`config.mk`:
```
export PLATFORM = asap7
export DESIGN_NAME = mem_access_flat
export DESIGN_NICKNAME = d
export VERILOG_FILES = /design/src/rtl/mem_access_if.sv /design/src/rtl/mem_access.sv /design/src/flat_wrapper.sv
export SDC_FILE = /design/constraint.sdc
export NUM_CORES = 1
export LEC_CHECK = 0
export BUFFER_PORTS_ARGS = -buffer_cell BUFx4_ASAP7_75t_R
export CAP_MARGIN = 30
export CORE_MARGIN = 1
export CORE_UTILIZATION = 45
export CORNER = TC
export DETAILED_ROUTE_END_ITERATION = 7
export PLACE_DENSITY = 0.77
export SETUP_SLACK_MARGIN = 2.0
export SKIP_LAST_GASP = 1
export SLEW_MARGIN = 40
export SYNTH_ARGS = -nofsm -noshare
export SYNTH_HDL_FRONTEND = slang
export SYNTH_SLANG_ARGS = --single-unit
export TNS_END_PERCENT = 1
```
`constraint.sdc`:
```
# times in ps, capacitances in fF
create_clock -name clk -period 320 [get_ports clk]
set_input_delay 16 -clock clk [delete_from_list [all_inputs] [get_ports clk]]
set_output_delay 16 -clock clk [all_outputs]
set_load 0.5 [all_outputs]
```
`src/rtl/mem_access_if.sv`:
```
// mem_access_if: data-memory req/ack bus between the MEM stage (master) and data memory (slave).
interface mem_access_if;
    logic        dmem_req;
    logic        dmem_we;
    logic [31:0] dmem_addr;
    logic [31:0] dmem_wdata;
    logic        dmem_ack;
    logic [31:0] dmem_rdata;
    modport master (output dmem_req, dmem_we, dmem_addr, dmem_wdata, input dmem_ack, dmem_rdata);
    modport slave  (input dmem_req, dmem_we, dmem_addr, dmem_wdata, output dmem_ack, dmem_rdata);
endinterface

```
`src/rtl/mem_access.sv`:
```
// mem_access: MEM stage issuing LW/LB/SW over a req/ack bus with timeout abort.
// Optional macro MEM_ALIGN_CHECK_EN traps misaligned LW/SW instead of issuing them.
module mem_access #(
    parameter int TIMEOUT_CYCLES = 255
) (
    input  logic                clk,
    input  logic                rst,
    input  logic [3:0]          mem_op,
    input  logic [31:0]         mem_addr,
    input  logic [31:0]         mem_data,
    input  logic [4:0]          wb_write_reg,
    input  logic [31:0]         wb_write_data,
    input  logic                wb_we,
    output logic                stall_req,
    mem_access_if.master        dmem,
    output logic                wb_we_o,
    output logic [4:0]          wb_write_reg_o,
    output logic [31:0]         wb_write_data_o,
    output logic                bus_err,
    output logic                misalign
);
    localparam logic [3:0] MEM_NOP_OP = 4'd0;
    localparam logic [3:0] MEM_LW_OP  = 4'd1;
    localparam logic [3:0] MEM_SW_OP  = 4'd2;
    localparam logic [3:0] MEM_LB_OP  = 4'd3;
    localparam int CW = $clog2(TIMEOUT_CYCLES + 1);

    typedef enum logic {IDLE, BUSY} state_t;

    state_t        state_q;
    logic [CW-1:0] cnt_q, cnt_d;
    logic          req_q, we_q, wb_we_q, bus_err_q, misalign_q;
    logic [31:0]   addr_q, wdata_q, wb_data_q;
    logic [4:0]    wb_reg_q;
    logic          is_nop, is_ld, is_mem, mis, timeout;
    logic [7:0]    byte_sel;
    logic [31:0]   ld_data;

    always_comb begin
        is_nop   = mem_op == MEM_NOP_OP;
        is_ld    = mem_op == MEM_LW_OP || mem_op == MEM_LB_OP;
        is_mem   = !is_nop && (is_ld || mem_op == MEM_SW_OP);
`ifdef MEM_ALIGN_CHECK_EN
        mis      = (mem_op == MEM_LW_OP || mem_op == MEM_SW_OP) && mem_addr[1:0] != 2'b00;
`else
        mis      = 1'b0;
`endif
        cnt_d    = cnt_q + 1'b1;
        timeout  = cnt_d == CW'(TIMEOUT_CYCLES);
        byte_sel = dmem.dmem_rdata[{mem_addr[1:0], 3'b000} +: 8];
        ld_data  = mem_op == MEM_LB_OP ? {{24{byte_sel[7]}}, byte_sel} : dmem.dmem_rdata;
        stall_req = state_q == BUSY ? ~dmem.dmem_ack : is_mem && !mis;
    end

    // Upstream holds mem_op/mem_addr/wb_* stable while stalled, so they are read live at ack.
    always_ff @(posedge clk or negedge rst) begin
        if (!rst) begin
            state_q    <= IDLE;
            cnt_q      <= '0;
            req_q      <= 1'b0;
            we_q       <= 1'b0;
            addr_q     <= '0;
            wdata_q    <= '0;
            wb_we_q    <= 1'b0;
            wb_reg_q   <= '0;
            wb_data_q  <= '0;
            bus_err_q  <= 1'b0;
            misalign_q <= 1'b0;
        end else begin
            bus_err_q  <= 1'b0;
            misalign_q <= 1'b0;
            if (state_q == IDLE) begin
                if (is_mem && !mis) begin
                    state_q <= BUSY;
                    cnt_q   <= '0;
                    req_q   <= 1'b1;
                    we_q    <= mem_op == MEM_SW_OP;
                    addr_q  <= {mem_addr[31:2], 2'b00};
                    wdata_q <= mem_data;
                    wb_we_q <= 1'b0;
                end else begin
                    misalign_q <= mis;
                    wb_we_q    <= mis ? 1'b0 : wb_we;
                    wb_reg_q   <= wb_write_reg;
                    wb_data_q  <= wb_write_data;
                end
            end else if (dmem.dmem_ack) begin
                state_q   <= IDLE;
                req_q     <= 1'b0;
                wb_we_q   <= wb_we;
                wb_reg_q  <= wb_write_reg;
                wb_data_q <= mem_op == MEM_SW_OP ? 32'd0 : ld_data;
            end else if (timeout) begin
                state_q   <= IDLE;
                req_q     <= 1'b0;
                bus_err_q <= 1'b1;
                wb_we_q   <= is_ld && wb_we;
                wb_reg_q  <= wb_write_reg;
                wb_data_q <= '0;
            end else begin
                cnt_q   <= cnt_d;
                wb_we_q <= 1'b0;
            end
        end
    end

    assign dmem.dmem_req   = req_q;
    assign dmem.dmem_we    = we_q;
    assign dmem.dmem_addr  = addr_q;
    assign dmem.dmem_wdata = wdata_q;
    assign wb_we_o         = wb_we_q;
    assign wb_write_reg_o  = wb_reg_q;
    assign wb_write_data_o = wb_data_q;
    assign bus_err         = bus_err_q;
    assign misalign        = misalign_q;
endmodule

```
`src/flat_wrapper.sv`:
```
// flat-port wrapper written by rule: the top's interface ports become plain ports
module mem_access_flat 
#(
    parameter int TIMEOUT_CYCLES = 255
)
  (clk, rst, mem_op, mem_addr, mem_data, wb_write_reg, wb_write_data, wb_we, stall_req, wb_we_o, wb_write_reg_o, wb_write_data_o, bus_err, misalign, dmem_dmem_req, dmem_dmem_we, dmem_dmem_addr, dmem_dmem_wdata, dmem_dmem_ack, dmem_dmem_rdata);
  mem_access_if dmem_i ();
  input  logic clk;
  input  logic rst;
  input  logic [3:0] mem_op;
  input  logic [31:0] mem_addr;
  input  logic [31:0] mem_data;
  input  logic [4:0] wb_write_reg;
  input  logic [31:0] wb_write_data;
  input  logic wb_we;
  output logic stall_req;
  output logic wb_we_o;
  output logic [4:0] wb_write_reg_o;
  output logic [31:0] wb_write_data_o;
  output logic bus_err;
  output logic misalign;
  output wire logic [$bits(dmem_i.dmem_req)-1:0] dmem_dmem_req;
  output wire logic [$bits(dmem_i.dmem_we)-1:0] dmem_dmem_we;
  output wire logic [$bits(dmem_i.dmem_addr)-1:0] dmem_dmem_addr;
  output wire logic [$bits(dmem_i.dmem_wdata)-1:0] dmem_dmem_wdata;
  input wire logic [$bits(dmem_i.dmem_ack)-1:0] dmem_dmem_ack;
  input wire logic [$bits(dmem_i.dmem_rdata)-1:0] dmem_dmem_rdata;
  assign dmem_dmem_req = dmem_i.dmem_req;
  assign dmem_dmem_we = dmem_i.dmem_we;
  assign dmem_dmem_addr = dmem_i.dmem_addr;
  assign dmem_dmem_wdata = dmem_i.dmem_wdata;
  assign dmem_i.dmem_ack = dmem_dmem_ack;
  assign dmem_i.dmem_rdata = dmem_dmem_rdata;
  mem_access #(.TIMEOUT_CYCLES(TIMEOUT_CYCLES)) u_core (.clk(clk), .rst(rst), .mem_op(mem_op), .mem_addr(mem_addr), .mem_data(mem_data), .wb_write_reg(wb_write_reg), .wb_write_data(wb_write_data), .wb_we(wb_we), .stall_req(stall_req), .dmem(dmem_i), .wb_we_o(wb_we_o), .wb_write_reg_o(wb_write_reg_o), .wb_write_data_o(wb_write_data_o), .bus_err(bus_err), .misalign(misalign));
endmodule
```
`asap7_excerpts/config.mk`:
```
# From asap7/config.mk (excerpt)
# The design's config.mk overrides what is set with ?=.
export DONT_USE_CELLS          = *x1p*_ASAP7* *xp*_ASAP7*
export DONT_USE_CELLS          += SDF* ICG*
export IO_PLACER_H             ?= M4
export IO_PLACER_V             ?= M5
export PLACE_DENSITY ?= 0.60
export MIN_ROUTING_LAYER       ?= M2
export MIN_CLK_ROUTING_LAYER   ?= M4
export MAX_ROUTING_LAYER       ?= M7
```
`asap7_excerpts/tech.lef`:
```
# From asap7/lef/asap7_tech_1x_201209.lef (excerpt)
LAYER M1
  TYPE ROUTING ;
  DIRECTION VERTICAL ;
  PITCH 0.036 ;
  WIDTH 0.018 ;
END M1
LAYER M2
  TYPE ROUTING ;
  DIRECTION HORIZONTAL ;
  WIDTH 0.018 ;
  PITCH 0.045 0.036 ;
END M2
LAYER M3
  TYPE ROUTING ;
  DIRECTION VERTICAL ;
  PITCH 0.036 ;
  WIDTH 0.018 ;
END M3
LAYER M4
  TYPE ROUTING ;
  DIRECTION HORIZONTAL ;
  PITCH 0.048 ;
  WIDTH 0.024 ;
END M4
LAYER M5
  TYPE ROUTING ;
  DIRECTION VERTICAL ;
  PITCH 0.048 ;
  WIDTH 0.024 ;
END M5
LAYER M6
  TYPE ROUTING ;
  DIRECTION HORIZONTAL ;
  PITCH 0.064 ;
  WIDTH 0.032 ;
END M6
LAYER M7
  TYPE ROUTING ;
  DIRECTION VERTICAL ;
  PITCH 0.064 ;
  WIDTH 0.032 ;
  TYPE ROUTING ;
  DIRECTION VERTICAL ;
END M7
# From asap7/lef/asap7sc7p5t_28_R_1x_220121a.lef (excerpt)
SITE asap7sc7p5t
  CLASS CORE ;
  SIZE 0.054 BY 0.270 ;
END asap7sc7p5t
```
`asap7_excerpts/setRC.tcl`:
```
# From asap7/setRC.tcl (excerpt)
# kohm/um and fF/um, for estimates until the routed wires are extracted.
set_layer_rc -layer M2 -resistance 4.62311E-02 -capacitance 1.84542E-01
set_layer_rc -layer M3 -resistance 3.63251E-02 -capacitance 1.53955E-01
set_layer_rc -layer M4 -resistance 2.03083E-02 -capacitance 1.89434E-01
set_layer_rc -layer M5 -resistance 1.93005E-02 -capacitance 1.71593E-01
set_layer_rc -layer M6 -resistance 1.18619E-02 -capacitance 1.76146E-01
set_layer_rc -layer M7 -resistance 1.25311E-02 -capacitance 1.47030E-01
set_wire_rc -signal -resistance 3.23151E-02 -capacitance 1.73323E-01
set_wire_rc -clock -resistance 5.13971E-02 -capacitance 1.44549E-01
```
`asap7_excerpts/cells.lib`:
```
/* Excerpt of the cell library that the flow read, with its values unchanged. It holds, for a
   selection of cell families, the type with the most total area after synthesis of run 1. It also
   covers part of the worst setup path after synthesis of run 1. Delay tables are given for some
   arcs of that path, cut to the rows and columns near its slews and loads. All files have the units
   and conditions of the first. Other cells, attributes and tables are omitted. */
/* asap7/lib/NLDM/asap7sc7p5t_AO_RVT_TT_nldm_211120.lib.gz */
library (asap7sc7p5t_AO_RVT_TT_nldm_211120) {
  delay_model : table_lookup;
  capacitive_load_unit (1,ff);
  leakage_power_unit : "1pW";
  time_unit : "1ps";
  voltage_unit : "1V";
  nom_temperature : 25;
  nom_voltage : 0.7;
  operating_conditions (PVT_0P7V_25C) {
    process : 1;
    temperature : 25;
    voltage : 0.7;
  }
  cell (AO21x1_ASAP7_75t_R) {
    area : 0.08748;
    leakage_power () {
      value : 121.333;
    }
    pin (Y) {
      direction : output;
      function : "(A1 * A2) + (B)";
    }
    pin (A1) {
      direction : input;
      capacitance : 0.556025;
      rise_capacitance : 0.556025;
      fall_capacitance : 0.547479;
    }
    pin (A2) {
      direction : input;
      capacitance : 0.57002;
      rise_capacitance : 0.57002;
      fall_capacitance : 0.56961;
    }
    pin (B) {
      direction : input;
      capacitance : 0.570737;
      rise_capacitance : 0.56451;
      fall_capacitance : 0.570737;
    }
  }
}
/* asap7/lib/NLDM/asap7sc7p5t_INVBUF_RVT_TT_nldm_220122.lib.gz */
library (asap7sc7p5t_INVBUF_RVT_TT_nldm_211120) {
  lu_table_template (delay_template_7x7_x1) {
    variable_1 : input_net_transition;
    variable_2 : total_output_net_capacitance;
  }
  cell (BUFx4f_ASAP7_75t_R) {
    area : 0.11664;
    pin (Y) {
      direction : output;
      function : "A";
      timing () {
        related_pin : "A";
        timing_sense : positive_unate;
        timing_type : combinational;
        cell_rise (delay_template_7x7_x1) {
          index_1 ("5, 10, 20");
          index_2 ("5.76, 11.52, 23.04");
          values ( \
            "19.7201, 25.7617, 37.3911", \
            "21.4667, 27.5154, 39.1462", \
            "24.7324, 30.7449, 42.3014" \
          );
        }
      }
    }
    pin (A) {
      direction : input;
      capacitance : 1.00419;
      rise_capacitance : 1.00419;
      fall_capacitance : 1.00375;
    }
  }
  cell (BUFx6f_ASAP7_75t_R) {
    area : 0.1458;
    pin (Y) {
      direction : output;
      function : "A";
      timing () {
        related_pin : "A";
        timing_sense : positive_unate;
        timing_type : combinational;
        cell_fall (delay_template_7x7_x1) {
          index_1 ("20, 40, 80");
          index_2 ("5.76, 11.52");
          values ( \
            "23.4789, 27.2467", \
            "29.6023, 33.501", \
            "38.1133, 42.1747" \
          );
        }
      }
    }
    pin (A) {
      direction : input;
      capacitance : 1.20287;
      rise_capacitance : 1.20169;
      fall_capacitance : 1.20287;
    }
  }
  cell (INVx1_ASAP7_75t_R) {
    area : 0.04374;
    leakage_power () {
      value : 51.1588;
    }
    pin (Y) {
      direction : output;
      function : "!A";
    }
    pin (A) {
      direction : input;
      capacitance : 0.619928;
      rise_capacitance : 0.619928;
      fall_capacitance : 0.619647;
    }
  }
}
/* asap7/lib/NLDM/asap7sc7p5t_OA_RVT_TT_nldm_211120.lib.gz */
library (asap7sc7p5t_OA_RVT_TT_nldm_211120) {
  lu_table_template (delay_template_7x7_x1) {
    variable_1 : input_net_transition;
    variable_2 : total_output_net_capacitance;
  }
  cell (OA21x2_ASAP7_75t_R) {
    area : 0.10206;
    leakage_power () {
      value : 177.822;
    }
    pin (Y) {
      direction : output;
      function : "(A1 * B) + (A2 * B)";
      timing () {
        related_pin : "A2";
        timing_sense : positive_unate;
        timing_type : combinational;
        cell_rise (delay_template_7x7_x1) {
          index_1 ("10, 20, 40");
          index_2 ("1.44, 2.88, 5.76");
          values ( \
            "21.9589, 25.6327, 31.9927", \
            "25.0815, 28.7889, 35.1427", \
            "30.4579, 34.2161, 40.6171" \
          );
        }
      }
    }
    pin (A1) {
      direction : input;
      capacitance : 0.554684;
      rise_capacitance : 0.547145;
      fall_capacitance : 0.554684;
    }
    pin (A2) {
      direction : input;
      capacitance : 0.584891;
      rise_capacitance : 0.583924;
      fall_capacitance : 0.584891;
    }
    pin (B) {
      direction : input;
      capacitance : 0.572654;
      rise_capacitance : 0.572654;
      fall_capacitance : 0.565111;
    }
  }
}
/* asap7/lib/NLDM/asap7sc7p5t_SEQ_RVT_TT_nldm_220123.lib */
library (asap7sc7p5t_SEQ_RVT_TT_nldm_220123) {
  lu_table_template (delay_template_7x7) {
    variable_1 : input_net_transition;
    variable_2 : total_output_net_capacitance;
  }
  cell (DFFASRHQNx1_ASAP7_75t_R) {
    area : 0.37908;
    leakage_power () {
      value : 288.555;
    }
    pin (QN) {
      direction : output;
      function : "IQN";
      timing () {
        related_pin : "CLK";
        timing_sense : non_unate;
        timing_type : rising_edge;
        cell_fall (delay_template_7x7) {
          index_1 ("5, 10");
          index_2 ("1.44, 2.88, 5.76, 11.52");
          values ( \
            "58.133, 67.2161, 80.6453, 102.26", \
            "59.8579, 68.9454, 82.3745, 103.994" \
          );
        }
      }
    }
    pin (CLK) {
      direction : input;
      capacitance : 0.462899;
      rise_capacitance : 0.462899;
      fall_capacitance : 0.461096;
    }
    pin (D) {
      direction : input;
      capacitance : 0.561679;
      rise_capacitance : 0.561679;
      fall_capacitance : 0.558755;
    }
    pin (RESETN) {
      direction : input;
      capacitance : 0.73979;
      rise_capacitance : 0.73979;
      fall_capacitance : 0.737324;
    }
    pin (SETN) {
      direction : input;
      capacitance : 1.07945;
      rise_capacitance : 1.07724;
      fall_capacitance : 1.07945;
    }
    ff (IQN,IQNN) {
      clear : "!SETN";
      clocked_on : "CLK";
      next_state : "!D";
      preset : "!RESETN";
    }
  }
}
/* asap7/lib/NLDM/asap7sc7p5t_SIMPLE_RVT_TT_nldm_211120.lib.gz */
library (asap7sc7p5t_SIMPLE_RVT_TT_nldm_211120) {
  lu_table_template (delay_template_7x7_x1) {
    variable_1 : input_net_transition;
    variable_2 : total_output_net_capacitance;
  }
  cell (AND2x2_ASAP7_75t_R) {
    area : 0.08748;
    leakage_power () {
      value : 149.786;
    }
    pin (Y) {
      direction : output;
      function : "(A * B)";
    }
    pin (A) {
      direction : input;
      capacitance : 0.483326;
      rise_capacitance : 0.483326;
      fall_capacitance : 0.470103;
    }
    pin (B) {
      direction : input;
      capacitance : 0.526322;
      rise_capacitance : 0.526025;
      fall_capacitance : 0.526322;
    }
  }
  cell (AND2x4_ASAP7_75t_R) {
    area : 0.1458;
    pin (Y) {
      direction : output;
      function : "(A * B)";
      timing () {
        related_pin : "B";
        timing_sense : positive_unate;
        timing_type : combinational;
        cell_rise (delay_template_7x7_x1) {
          index_1 ("10, 20, 40");
          index_2 ("2.88, 5.76");
          values ( \
            "20.1789, 23.7591", \
            "23.3771, 26.9482", \
            "28.2726, 31.9331" \
          );
        }
      }
    }
    pin (A) {
      direction : input;
      capacitance : 1.02282;
      rise_capacitance : 1.02282;
      fall_capacitance : 1.00014;
    }
    pin (B) {
      direction : input;
      capacitance : 0.986417;
      rise_capacitance : 0.98545;
      fall_capacitance : 0.986417;
    }
  }
  cell (NAND2x2_ASAP7_75t_R) {
    area : 0.1458;
    pin (Y) {
      direction : output;
      function : "(!A) + (!B)";
      timing () {
        related_pin : "B";
        timing_sense : negative_unate;
        timing_type : combinational;
        cell_rise (delay_template_7x7_x1) {
          index_1 ("10, 20");
          index_2 ("1.44, 2.88, 5.76");
          values ( \
            "10.295, 13.3457, 19.2224", \
            "13.4508, 16.9193, 22.8014" \
          );
        }
      }
    }
    pin (A) {
      direction : input;
      capacitance : 1.92205;
      rise_capacitance : 1.92205;
      fall_capacitance : 1.84754;
    }
    pin (B) {
      direction : input;
      capacitance : 2.03952;
      rise_capacitance : 2.03814;
      fall_capacitance : 2.03952;
    }
  }
  cell (OR5x1_ASAP7_75t_R) {
    area : 0.11664;
    pin (Y) {
      direction : output;
      function : "(A) + (B) + (C) + (D) + (E)";
      timing () {
        related_pin : "D";
        timing_sense : positive_unate;
        timing_type : combinational;
        cell_fall (delay_template_7x7_x1) {
          index_1 ("10, 20");
          index_2 ("0.72, 1.44");
          values ( \
            "45.8259, 50.3696", \
            "47.8468, 52.3726" \
          );
        }
      }
    }
    pin (A) {
      direction : input;
      capacitance : 0.516661;
      rise_capacitance : 0.516661;
      fall_capacitance : 0.515297;
    }
    pin (B) {
      direction : input;
      capacitance : 0.469667;
      rise_capacitance : 0.458156;
      fall_capacitance : 0.469667;
    }
    pin (C) {
      direction : input;
      capacitance : 0.468006;
      rise_capacitance : 0.456165;
      fall_capacitance : 0.468006;
    }
    pin (D) {
      direction : input;
      capacitance : 0.468636;
      rise_capacitance : 0.457041;
      fall_capacitance : 0.468636;
    }
    pin (E) {
      direction : input;
      capacitance : 0.505944;
      rise_capacitance : 0.493509;
      fall_capacitance : 0.505944;
    }
  }
}
```
======== Word level (Yosys, flattened, before mapping) ========
Cells that the tools add are included.
word-level totals
  output and inout bits ................... 107
  memory bits (writable) .................. 0
  memories kept ........................... 0
  flip-flop bits (word level) ............. 112
  bits of input ports ..................... 141
  ROM bits ................................ 0
  bits in latches ......................... 0
  logic and storage cells ................. 63
cells by class
  $add $sub $neg .......................... 1
  equal/unequal tests ..................... 8
  divide/modulo/power cells ............... 0
  reductions and logical operators ........ 11
  muxes and demuxes ....................... 30
  shift-type cells ........................ 1
  $mul .................................... 0
  $lt $le $gt $ge ......................... 0
  bitwise operators ....................... 2
operator list
  operator                                               number
  two-way mux 32 bit                                     6
  two-way mux 8 bit                                      4
  variable part select 32 x 6 -> 8 bit                   1
  two-way mux 5 bit                                      4
  two-way mux 1 bit                                      16
  adder 8 x 1 -> 8 bit, second input constant            1
  == test 4 x 2 -> 1 bit, second input constant          2
  == test 8 bit, second input constant                   1
  AND reduction 2 bit                                    3
  == test 4 x 1 -> 1 bit, second input constant          1
  zero test 4 bit                                        1
  inequality test 2 bit, second input constant           2
  inequality test 3 bit, second input constant           1
  AND reduction 3 bit                                    1
  logical AND 1 bit                                      2
  logical OR 1 bit                                       2
  inequality test 2 x 1 -> 1 bit, second input constant  1
  NOT 1 bit                                              2
  nonzero test 2 bit                                     1
  zero test 1 bit                                        1

======== Depth between registers and ports, before layout ========
Gate-level depths: netlist of run 1.
  depth after elaboration ................. 6
  gate-level depth with buffers ........... 9

======== Least setup slack after synthesis of run 1 ========
Ideal clock, no wire load.
  kind .................................... register -> register
  start point ............................. reg u_core.cnt_q[4]
  end point ............................... reg u_core.wb_data_q[12] (netlist: u_core.wb_write_data_o[12])
  setup time .............................. 18.8 ps
  cell stages (with the launch flop) ...... 9
  period minus slack after synthesis ...... 308.6 ps
  path slack .............................. 11.4 ps
  data required time ...................... 301.2 ps
  arrival time ............................ 289.9 ps
  cell sequence ........................... DFFASRHQNx1 > OR3x1 > OR5x1 > BUFx6f > NAND2x2 > AND2x4 > BUFx4f > BUFx4f > OA21x2
on the way
  longest elaborated chain between the ends .. 4
RTL lines
  item                                    RTL line           text
  start, declared                         mem_access.sv:31   logic [CW-1:0] cnt_q, cnt_d;
  start signal, assigned                  mem_access.sv:101  cnt_q <= cnt_d;
  adder 8 x 1 -> 8 bit                    mem_access.sv:48   cnt_d = cnt_q + 1'b1;
  == test 8 bit                           mem_access.sv:49   timeout = cnt_d == CW'(TIMEOUT_CYCLES);
  inequality test 3 bit (no source line)  -
  AND reduction 2 bit (no source line)    -
  end signal, assigned                    mem_access.sv:85   wb_data_q <= wb_write_data;
  end signal, assigned                    mem_access.sv:92   wb_data_q <= mem_op == MEM_SW_OP ? 32'd0 : ld_data;
  end, declared                           mem_access.sv:33   logic [31:0] addr_q, wdata_q, wb_data_q;
Every way passes these cells.
A chain may end at the register's enable or synchronous reset.

======== Final worst setup path of run 1 ========
  start point ............................. reg u_core.cnt_q[5]
  end point ............................... reg u_core.wb_data_q[12] (netlist: u_core.wb_write_data_o[12])
Same word-level chain as after synthesis.

======== Cells and area after synthesis of run 1, for the excerpt's cell types ========
instances and area
  cell type                      number  area (sq um)
  DFFASRHQNx1                    112     42.457
  AO21x1                         82      7.173
  AND2x2                         78      6.823
  INVx1                          120     5.249
  OA21x2                         34      3.470
  AND2x4                         6       0.875
  BUFx6f                         4       0.583
  BUFx4f                         3       0.350
  NAND2x2                        1       0.146
  OR5x1                          1       0.117
  types not in the excerpt (21)  159     16.300
  total                          600     83.543

======== Cell delays on the worst setup path before layout of run 1 ========
Ideal clock, no wire load.
launch
  kind .................................... register -> register
  launch clock arrival .................... 0.0 ps
arcs
  cell type    timing arc  edges       input slew (ps)  load (fF)  arc delay (ps)  output arrival (ps)
  DFFASRHQNx1  CLK->QN     rise->fall  0.0              3.71       69.4            69.4
  OR3x1        C->Y        fall->fall  43.4             0.47       34.0            103.4
  OR5x1        D->Y        fall->fall  11.0             1.20       49.1            152.5
  BUFx6f       A->Y        fall->fall  20.1             7.00       24.3            176.8
  NAND2x2      B->Y        fall->rise  12.8             3.15       14.9            191.7
  AND2x4       B->Y        rise->rise  30.4             4.45       27.9            219.6
  BUFx4f       A->Y        rise->rise  15.4             6.58       24.1            243.6
  BUFx4f       A->Y        rise->rise  18.5             5.84       24.3            268.0
  OA21x2       A2->Y       rise->rise  17.0             0.56       21.9            289.9
end of the path
  arrival time ............................ 289.9 ps
  data required time ...................... 301.2 ps
  path slack .............................. 11.4 ps

==> implementation parameters, run 1 <==
Parameter                              Value

Routing
  Total length of routed wires    2310 um
  Average wire per standard cell    1.98 um
  ANT nets after route    0
  Total number of vias    7,316
  Avg Vias per Cell    6.27
  Drt pass-1 iters    4
  DRC violations left    0
  Initial detailed-routing violation count    162

Placed design
  Weighted congestion at the end of routability-driven global placement    0.558
  Worst slack at placement    8.71 ps
  Detail Placement HPWL    1640 um
  Post-Place Cell Area    114 um^2
  PortBufs    244

Floorplanning
  Site Rows    50
  Total core area    183 um^2
  Count of boundary I/O pins    248
  Die boundary height    15.6 um
  Effective utilization at floorplan    0.457
  Die Footprint    244 um^2
  Die Width    15.6 um

Setup path
  Endpoint of the worst-slack reg-to-reg timing path    u_core.wb_write_data_o[12]
  Arrival time worst endpoint    377 ps
  Worst-case register-to-register setup slack    7 ps
  Largest fanout on the critical path    40
  Critical Setup Path Class    reg -> reg
  Kind of start point of the critical path    flip-flop
  Number of cells traversed by the worst register-to-register path    7
  Sort of element at the end of the critical path    flip-flop
  Critical Path RT    384 ps
  Reg2Reg Launch Point    u_core.cnt_q[5]

Timing
  Final min period    313 ps
  Max Transition Viols Final    0
  Final worst-path setup slack    7.27 ps
  Final hold violation count    0
  RSZ-0062 raised after global routing    true
  Setup Viol. Count Final    0
  Post-route fraction of the period consumed by the critical path    0.977
  Least-Margin Pin Slew    169 ps
  Maximum achievable frequency    3200 MHz
  Relative slew margins    0.473
  Clock tree skew after final layout    5.90 ps

Worst hold path
  Min-Delay Endpoint    u_core.dmem.dmem_wdata[31]
  Hold Path Cell Cnt    4
  Worst Hold Class    in -> reg
  Origin of the worst min-delay path    mem_data[31]

Synth
  Syn avg cell area    0.139 um^2
  Yosys warning total    1
  Dominant register cell in the synthesized netlist    DFFASRHQNx1_ASAP7_75t_R
  Cell type with the highest aggregate area in the netlist    DFFASRHQNx1_ASAP7_75t_R
  Portion of the post-synthesis area used by sequential elements    0.508
  Post-synth cell types    31
  Portion of synthesized cell area occupied by the leading cell type    0.508
  Cells taking the most area after synthesis    DFFASRHQNx1_ASAP7_75t_R (51%), AO21x1_ASAP7_75t_R (8.6%), AND2x2_ASAP7_75t_R (8.2%), INVx1_ASAP7_75t_R (6.3%), OA21x2_ASAP7_75t_R (4.2%)
  Cell area after synthesis    83.5 um^2
  Flop and latch count out of synthesis    112
  Post-synthesis cell count    600
  FFs w/ async S/R, synth    1.00

CTS
  Root Buffer Master    BUFx4_ASAP7_75t_R
  TritonCTS sink count    112
  Worst-case clock buffer depth    2
  Clock tree from TritonCTS    built
  Latest clock arrival within the worst-skew pair    69 ps
  Total clock buffers created by CTS    9
  H-tree depth    3
  CTS clock-pin slew for the worst setup and hold paths    33 ps

Pwr
  Leakage dissipation    96.4 nW
  Pwr per Cell Area    9220 nW/um^2
  Worst voltage drop across the vdd grid    3250 uV

Status
  Result of the run    completed

Global route
  GRT Resource Usage Total    0.112
  Overflow left after global routing    0
  Vias in the first global route    6,655
  Wire length of the first global-routing pass    3500 um
  Maximum number of pins on one net before global-route repair    65

Finish
  Final design instance area without fill    125 um^2
  Commonest non-fill, non-tap cell in the layout    BUFx4_ASAP7_75t_R
  Commonest cells after routing, fill and taps aside    BUFx4_ASAP7_75t_R (254), INVx1_ASAP7_75t_R (119), BUFx2_ASAP7_75t_R (114)
  Post-layout nets    1,202
  # diodes    0
  Area growth from synthesis to layout    49.5%
  Finished Core Util    0.683
  Fraction of final layout cells sized beyond drive strength 1    0.504

Run
  Maximum capacitance violations    0
==> synthesized netlist by cell type, types with 7 or more instances <==
cell	count
BUFx2_ASAP7_75t_R	30
OA21x2_ASAP7_75t_R	34
NAND2x1_ASAP7_75t_R	7
AND2x2_ASAP7_75t_R	78
OA211x2_ASAP7_75t_R	10
AND3x1_ASAP7_75t_R	10
INVx1_ASAP7_75t_R	120
DFFASRHQNx1_ASAP7_75t_R	112
NOR2x1_ASAP7_75t_R	8
AO21x1_ASAP7_75t_R	82
AO22x1_ASAP7_75t_R	25
OR3x1_ASAP7_75t_R	30
==> per-stage QoR <==
stage	cells	TNS [ps]	power, W	hold WS [ps]
global route	1166	-1.95	0.00119	-0.349
CTS	1140	0	0.00115	0.326
finish	1166	0	0.00115	3.49
floorplan	713	0	0.000694	-5.16
detailed placement	1033	0	0.000909	43.8
global placement	1033	0	0.000905	43.2
==> state kept, by name (all words and copies together), names as in the netlist <==
signal,flops
u_core.dmem.dmem_wdata,32
u_core.state_q,1
u_core.dmem.dmem_req,1
u_core.wb_write_data_o,32
u_core.cnt_q,8
u_core.dmem.dmem_addr,30
u_core.bus_err,1
u_core.dmem.dmem_we,1
u_core.wb_we_o,1
u_core.wb_write_reg_o,5
==> worst max-delay path, cell delays in order (launching register included) <==
cell and delay, ps:
DFFASRHQNx1_ASAP7_75t_R 74, OR2x2_ASAP7_75t_R 29, OR5x1_ASAP7_75t_R 58, NAND2x2_ASAP7_75t_R 22
AND2x4_ASAP7_75t_R 27, INVx5_ASAP7_75t_R 27, OR3x1_ASAP7_75t_R 42, OA21x2_ASAP7_75t_R 19
==> power by group <==
part | switching (W) | internal, W
Combinational | 0.000183 | 0.000280
Sequential | 0.0000242 | 0.000439
Clock | 0.000142 | 0.0000830
Total | 0.000349 | 0.000802
==> how the worst max path moves through the flow <==
stage                    start                         end  depth (start not counted)
6_report       u_core.cnt_q[5]  u_core.wb_write_data_o[12]                          7
5_1_grt        u_core.cnt_q[5]  u_core.wb_write_data_o[12]                          7
4_1_cts         u_core.state_q                   stall_req                          5
3_5_place_dp   u_core.cnt_q[3]             u_core.cnt_q[6]                          7
3_3_place_gp   u_core.cnt_q[3]             u_core.cnt_q[1]                          7
2_1_floorplan  u_core.cnt_q[4]  u_core.wb_write_data_o[12]                          8
==> routing by layer <==
metal / up-vias / part of all wire / wire, um / track usage
M7: - / 0 / 0 / 0
M2: 3849 / 0.35 / 810 / 0.268
M1: 2740 / - / - / -
M5: 0 / 0.063 / 145 / 0.0465
M6: 0 / 0 / 0 / 0
M3: 587 / 0.45 / 1030 / 0.201
M4: 140 / 0.14 / 324 / 0.0393
==> logic make-up (layout without fill, tap and decap cells) <==
logic type             after synthesis  count (layout)  share of synthesized area
and+or+nand+nor                    148             148                      0.161
DFF                                112             112                      0.508
buffers and inverters              159             512                      0.105
AOI/OAI and AO/OA                  179             179                      0.225
other                                2             115                    0.00105
==> repair_timing <==
| action | in CTS | in global routing |
|---|---|---|
| hold buffers | 91 | 24 |
| setup buffers | 0 | 1 |
| pin swaps | 0 | 0 |
| gates resized for setup | 2 | 2 |
| gates cloned | 0 | 1 |
| setup endpoints to repair | 1 | 33 |
| endpoints found under the hold margin | 128 | 24 |
==> cell type report <==
cell class | instances | area (um^2)
multi-input cells | 327 | 32.3
well taps | 100 | 2.92
inverters | 121 | 5.37
clock buffers | 11 | 1.30
fillers | 900 | 58.1
tie cells | 115 | 5.03
clock inverters | 5 | 0.467
flip-flops and latches | 112 | 42.5
repair buffers | 375 | 35.1
Power figures use the tool's default switching activity.
==> inputs of run 2 (changes only) <==
--- a/config.mk
+++ b/config.mk
@@ -7,14 +7,15 @@
 export LEC_CHECK = 0
 export BUFFER_PORTS_ARGS = -buffer_cell BUFx4_ASAP7_75t_R
 export CAP_MARGIN = 30
+export CORE_ASPECT_RATIO = 0.6
 export CORE_MARGIN = 1
-export CORE_UTILIZATION = 45
+export CORE_UTILIZATION = 46
 export CORNER = TC
 export DETAILED_ROUTE_END_ITERATION = 7
-export PLACE_DENSITY = 0.77
+export PLACE_DENSITY = 0.79
 export SETUP_SLACK_MARGIN = 2.0
 export SKIP_LAST_GASP = 1
-export SLEW_MARGIN = 40
+export SLEW_MARGIN = 20
 export SYNTH_ARGS = -nofsm -noshare
 export SYNTH_HDL_FRONTEND = slang
 export SYNTH_SLANG_ARGS = --single-unit
==> run 2 against run 1 <==
  * Sequential power about the same
  * Combinational power down 1%
  * Via count down 0.36%
  * Core utilization up 1.2 points
  * Critical path depth unchanged
  * Sequential cell count unchanged
  * Wire length down 1.7%
  * Non-clock buffer count down 16
  * Setup slack better by 1.2 ps
  * Die area down 1.2%
  * Worst hold slack worse by 1.9 ps
  * Clock power up 8%
  * Largest power group unchanged
==> implementation parameters, run 2 (synthesis gave the netlist of run 1 again) <==
Parameter                              Value

Finish
  Fraction of final layout cells sized beyond drive strength 1    0.496 (-0.00756)
  Final design instance area without fill    123 um^2 (-1.1%)
  Commonest non-fill, non-tap cell in the layout    BUFx4_ASAP7_75t_R
  Finished Core Util    0.694 (+0.0117)
  # diodes    0 (unchanged)
  Count of non-filler cells in the finished layout    1,126 (-3.4%)
  Area growth from synthesis to layout    47.8%
  Commonest cells after routing, fill and taps aside    BUFx4_ASAP7_75t_R (253), INVx1_ASAP7_75t_R (119), DFFASRHQNx1_ASAP7_75t_R (112), TIEHIx1_ASAP7_75t_R (112), BUFx2_ASAP7_75t_R (98)
  Post-layout nets    1,186 (-1.3%)

Worst hold path
  Hold Path Cell Cnt    4 (unchanged)
  Min-Delay Endpoint    u_core.dmem.dmem_addr[24]
  Worst Hold Class    in -> reg
  Origin of the worst min-delay path    mem_addr[24]

Setup path
  Critical Setup Path Class    reg -> reg
  Largest fanout on the critical path    40 (unchanged)
  Number of cells traversed by the worst register-to-register path    7 (unchanged)
  Kind of start point of the critical path    flip-flop
  Critical Path RT    385 ps (about the same)
  Sort of element at the end of the critical path    flip-flop
  Arrival time worst endpoint    376 ps (about the same)
  Worst-case register-to-register setup slack    8 ps (about the same)
  Endpoint of the worst-slack reg-to-reg timing path    u_core.wb_write_data_o[14]
  Reg2Reg Launch Point    u_core.cnt_q[5]

Global route
  GRT Resource Usage Total    0.114 (+0.00186)
  Maximum number of pins on one net before global-route repair    65 (unchanged)
  Wire length of the first global-routing pass    3480 um (-0.57%)
  Vias in the first global route    6,809 (+2.3%)
  Overflow left after global routing    0 (unchanged)

Placed design
  PortBufs    244 (unchanged)
  Weighted congestion at the end of routability-driven global placement    0.586 (+4.9%)
  Placed cell count    1,010 (-2.2%)
  Detail Placement HPWL    1690 um (+2.9%)
  Post-Place Cell Area    114 um^2 (-0.48%)

Floorplanning
  Effective utilization at floorplan    0.470 (+0.0132)
  Die Footprint    241 um^2 (-1.2%)
  Die Width    19.4 um (+24%)
  Die boundary height    12.4 um (-20%)
  Site Rows    38 (-24%)
  Count of boundary I/O pins    248 (unchanged)
  Total core area    178 um^2 (-2.8%)

Timing
  Maximum achievable frequency    3210 MHz (+0.38%)
  Least-Margin Pin Slew    219 ps (+50.6 ps)
  Final hold violation count    0 (unchanged)
  Max Transition Viols Final    0 (unchanged)
  Clock tree skew after final layout    5.95 ps (+0.0465 ps)
  Setup TNS after final layout    0 ps (unchanged)
  Post-route fraction of the period consumed by the critical path    0.974 (-0.00373)
  Relative slew margins    0.315 (-0.158)
  Setup Viol. Count Final    0 (unchanged)
  RSZ-0062 raised after global routing    true
  Final min period    312 ps (-1.19 ps)

Routing
  Highest routing layer actually used    M6
  Wl on M2    871 um (+7.5%)
  ANT nets after route    0 (unchanged)
  M3 routed wirelength    976 um (-5.6%)
  Total number of vias    7,290 (-0.36%)
  Average wire per standard cell    2.02 um (+1.8%)
  Drt pass-1 iters    4 (unchanged)
  DRC violations left    0 (unchanged)
  Initial detailed-routing violation count    189 (+17%)
  Wire length on M4    283 um (-13%)
  Total length of routed wires    2270 um (-1.7%)
  Avg Vias per Cell    6.47 (+3.2%)

Status
  Result of the run    completed

CTS
  Total clock buffers created by CTS    9 (unchanged)
  H-tree depth    3 (unchanged)
  TritonCTS sink count    112 (unchanged)
  Worst-case clock buffer depth    2 (unchanged)
  CTS clock-pin slew for the worst setup and hold paths    37 ps (+4 ps)
  Clock tree from TritonCTS    built
  Latest clock arrival within the worst-skew pair    68 ps (about the same)
  Root Buffer Master    BUFx4_ASAP7_75t_R

Run
  Maximum capacitance violations    0 (unchanged)

Pwr
  Leakage dissipation    95.7 nW (-0.80%)
  Pwr per Cell Area    9430 nW/um^2 (+2.3%)
  Worst voltage drop across the vdd grid    2970 uV (-8.8%)
run 2: area by class of cell:
| type | count | area (um^2) |
|---|---|---|
| Timing Repair Buffer | 359 | 33.9 |
| Clock buffer | 12 | 1.50 |
| Tie cell | 115 | 5.03 |
| Clock inverter | 4 | 0.714 |
| Inverter | 121 | 5.37 |
| Fill cell | 927 | 54.4 |
| Sequential cell | 112 | 42.5 |
| Multi-Input combinational cell | 327 | 32.3 |
| Tap cell | 76 | 2.22 |
run 2: metrics by stage:
step	power, W	setup WS, ps	hold WS, ps
after CTS	0.00117	8.64	0.0859
after global placement	0.000905	18.2	40.5
after detailed placement	0.000908	11.7	40.7
after global routing	0.00120	-0.309	-0.679
after floorplan	0.000694	11.4	-5.16
final	0.00116	8.46	1.60
run 2: worst max-delay path, cell delays in order, from the launching register on:
cell                     delay (ps)
DFFASRHQNx1_ASAP7_75t_R          74
OR2x2_ASAP7_75t_R                31
OR5x1_ASAP7_75t_R                58
NAND2x2_ASAP7_75t_R              22
AND2x4_ASAP7_75t_R               27
INVx5_ASAP7_75t_R                26
OR3x1_ASAP7_75t_R                41
OA21x2_ASAP7_75t_R               18
run 2: timing repair:
action                                 CTS  global route
gates resized for setup                  1             1
pin swaps                                0             2
cloned                                   0             0
setup endpoints to repair                1            26
setup buffers                            1             1
hold buffers                            87            11
endpoints found under the hold margin  122            11
run 2: worst max-delay path by stage:
| stage | start | to |
|---|---|---|
| after global routing | u_core.cnt_q[3] | u_core.wb_write_data_o[20] |
| after CTS | u_core.state_q | stall_req |
| final | u_core.cnt_q[5] | u_core.wb_write_data_o[14] |
| after global placement | u_core.cnt_q[3] | u_core.cnt_q[1] |
| after floorplan | u_core.cnt_q[4] | u_core.wb_write_data_o[12] |
| after detailed placement | u_core.cnt_q[3] | u_core.cnt_q[1] |
run 2: where the power goes:
part	switching, W	total [W]	internal (W)
combinational	0.000180	0.000458	0.000277
sequential	0.0000241	0.000463	0.000439
clock	0.000146	0.000244	0.0000980
run 2: metal layers:
layer  up-vias  GRT usage
M1        2708          -
M4         169     0.0472
M3         583      0.205
M6           0          0
M7           -          0
M2        3828      0.277
M5           2     0.0328
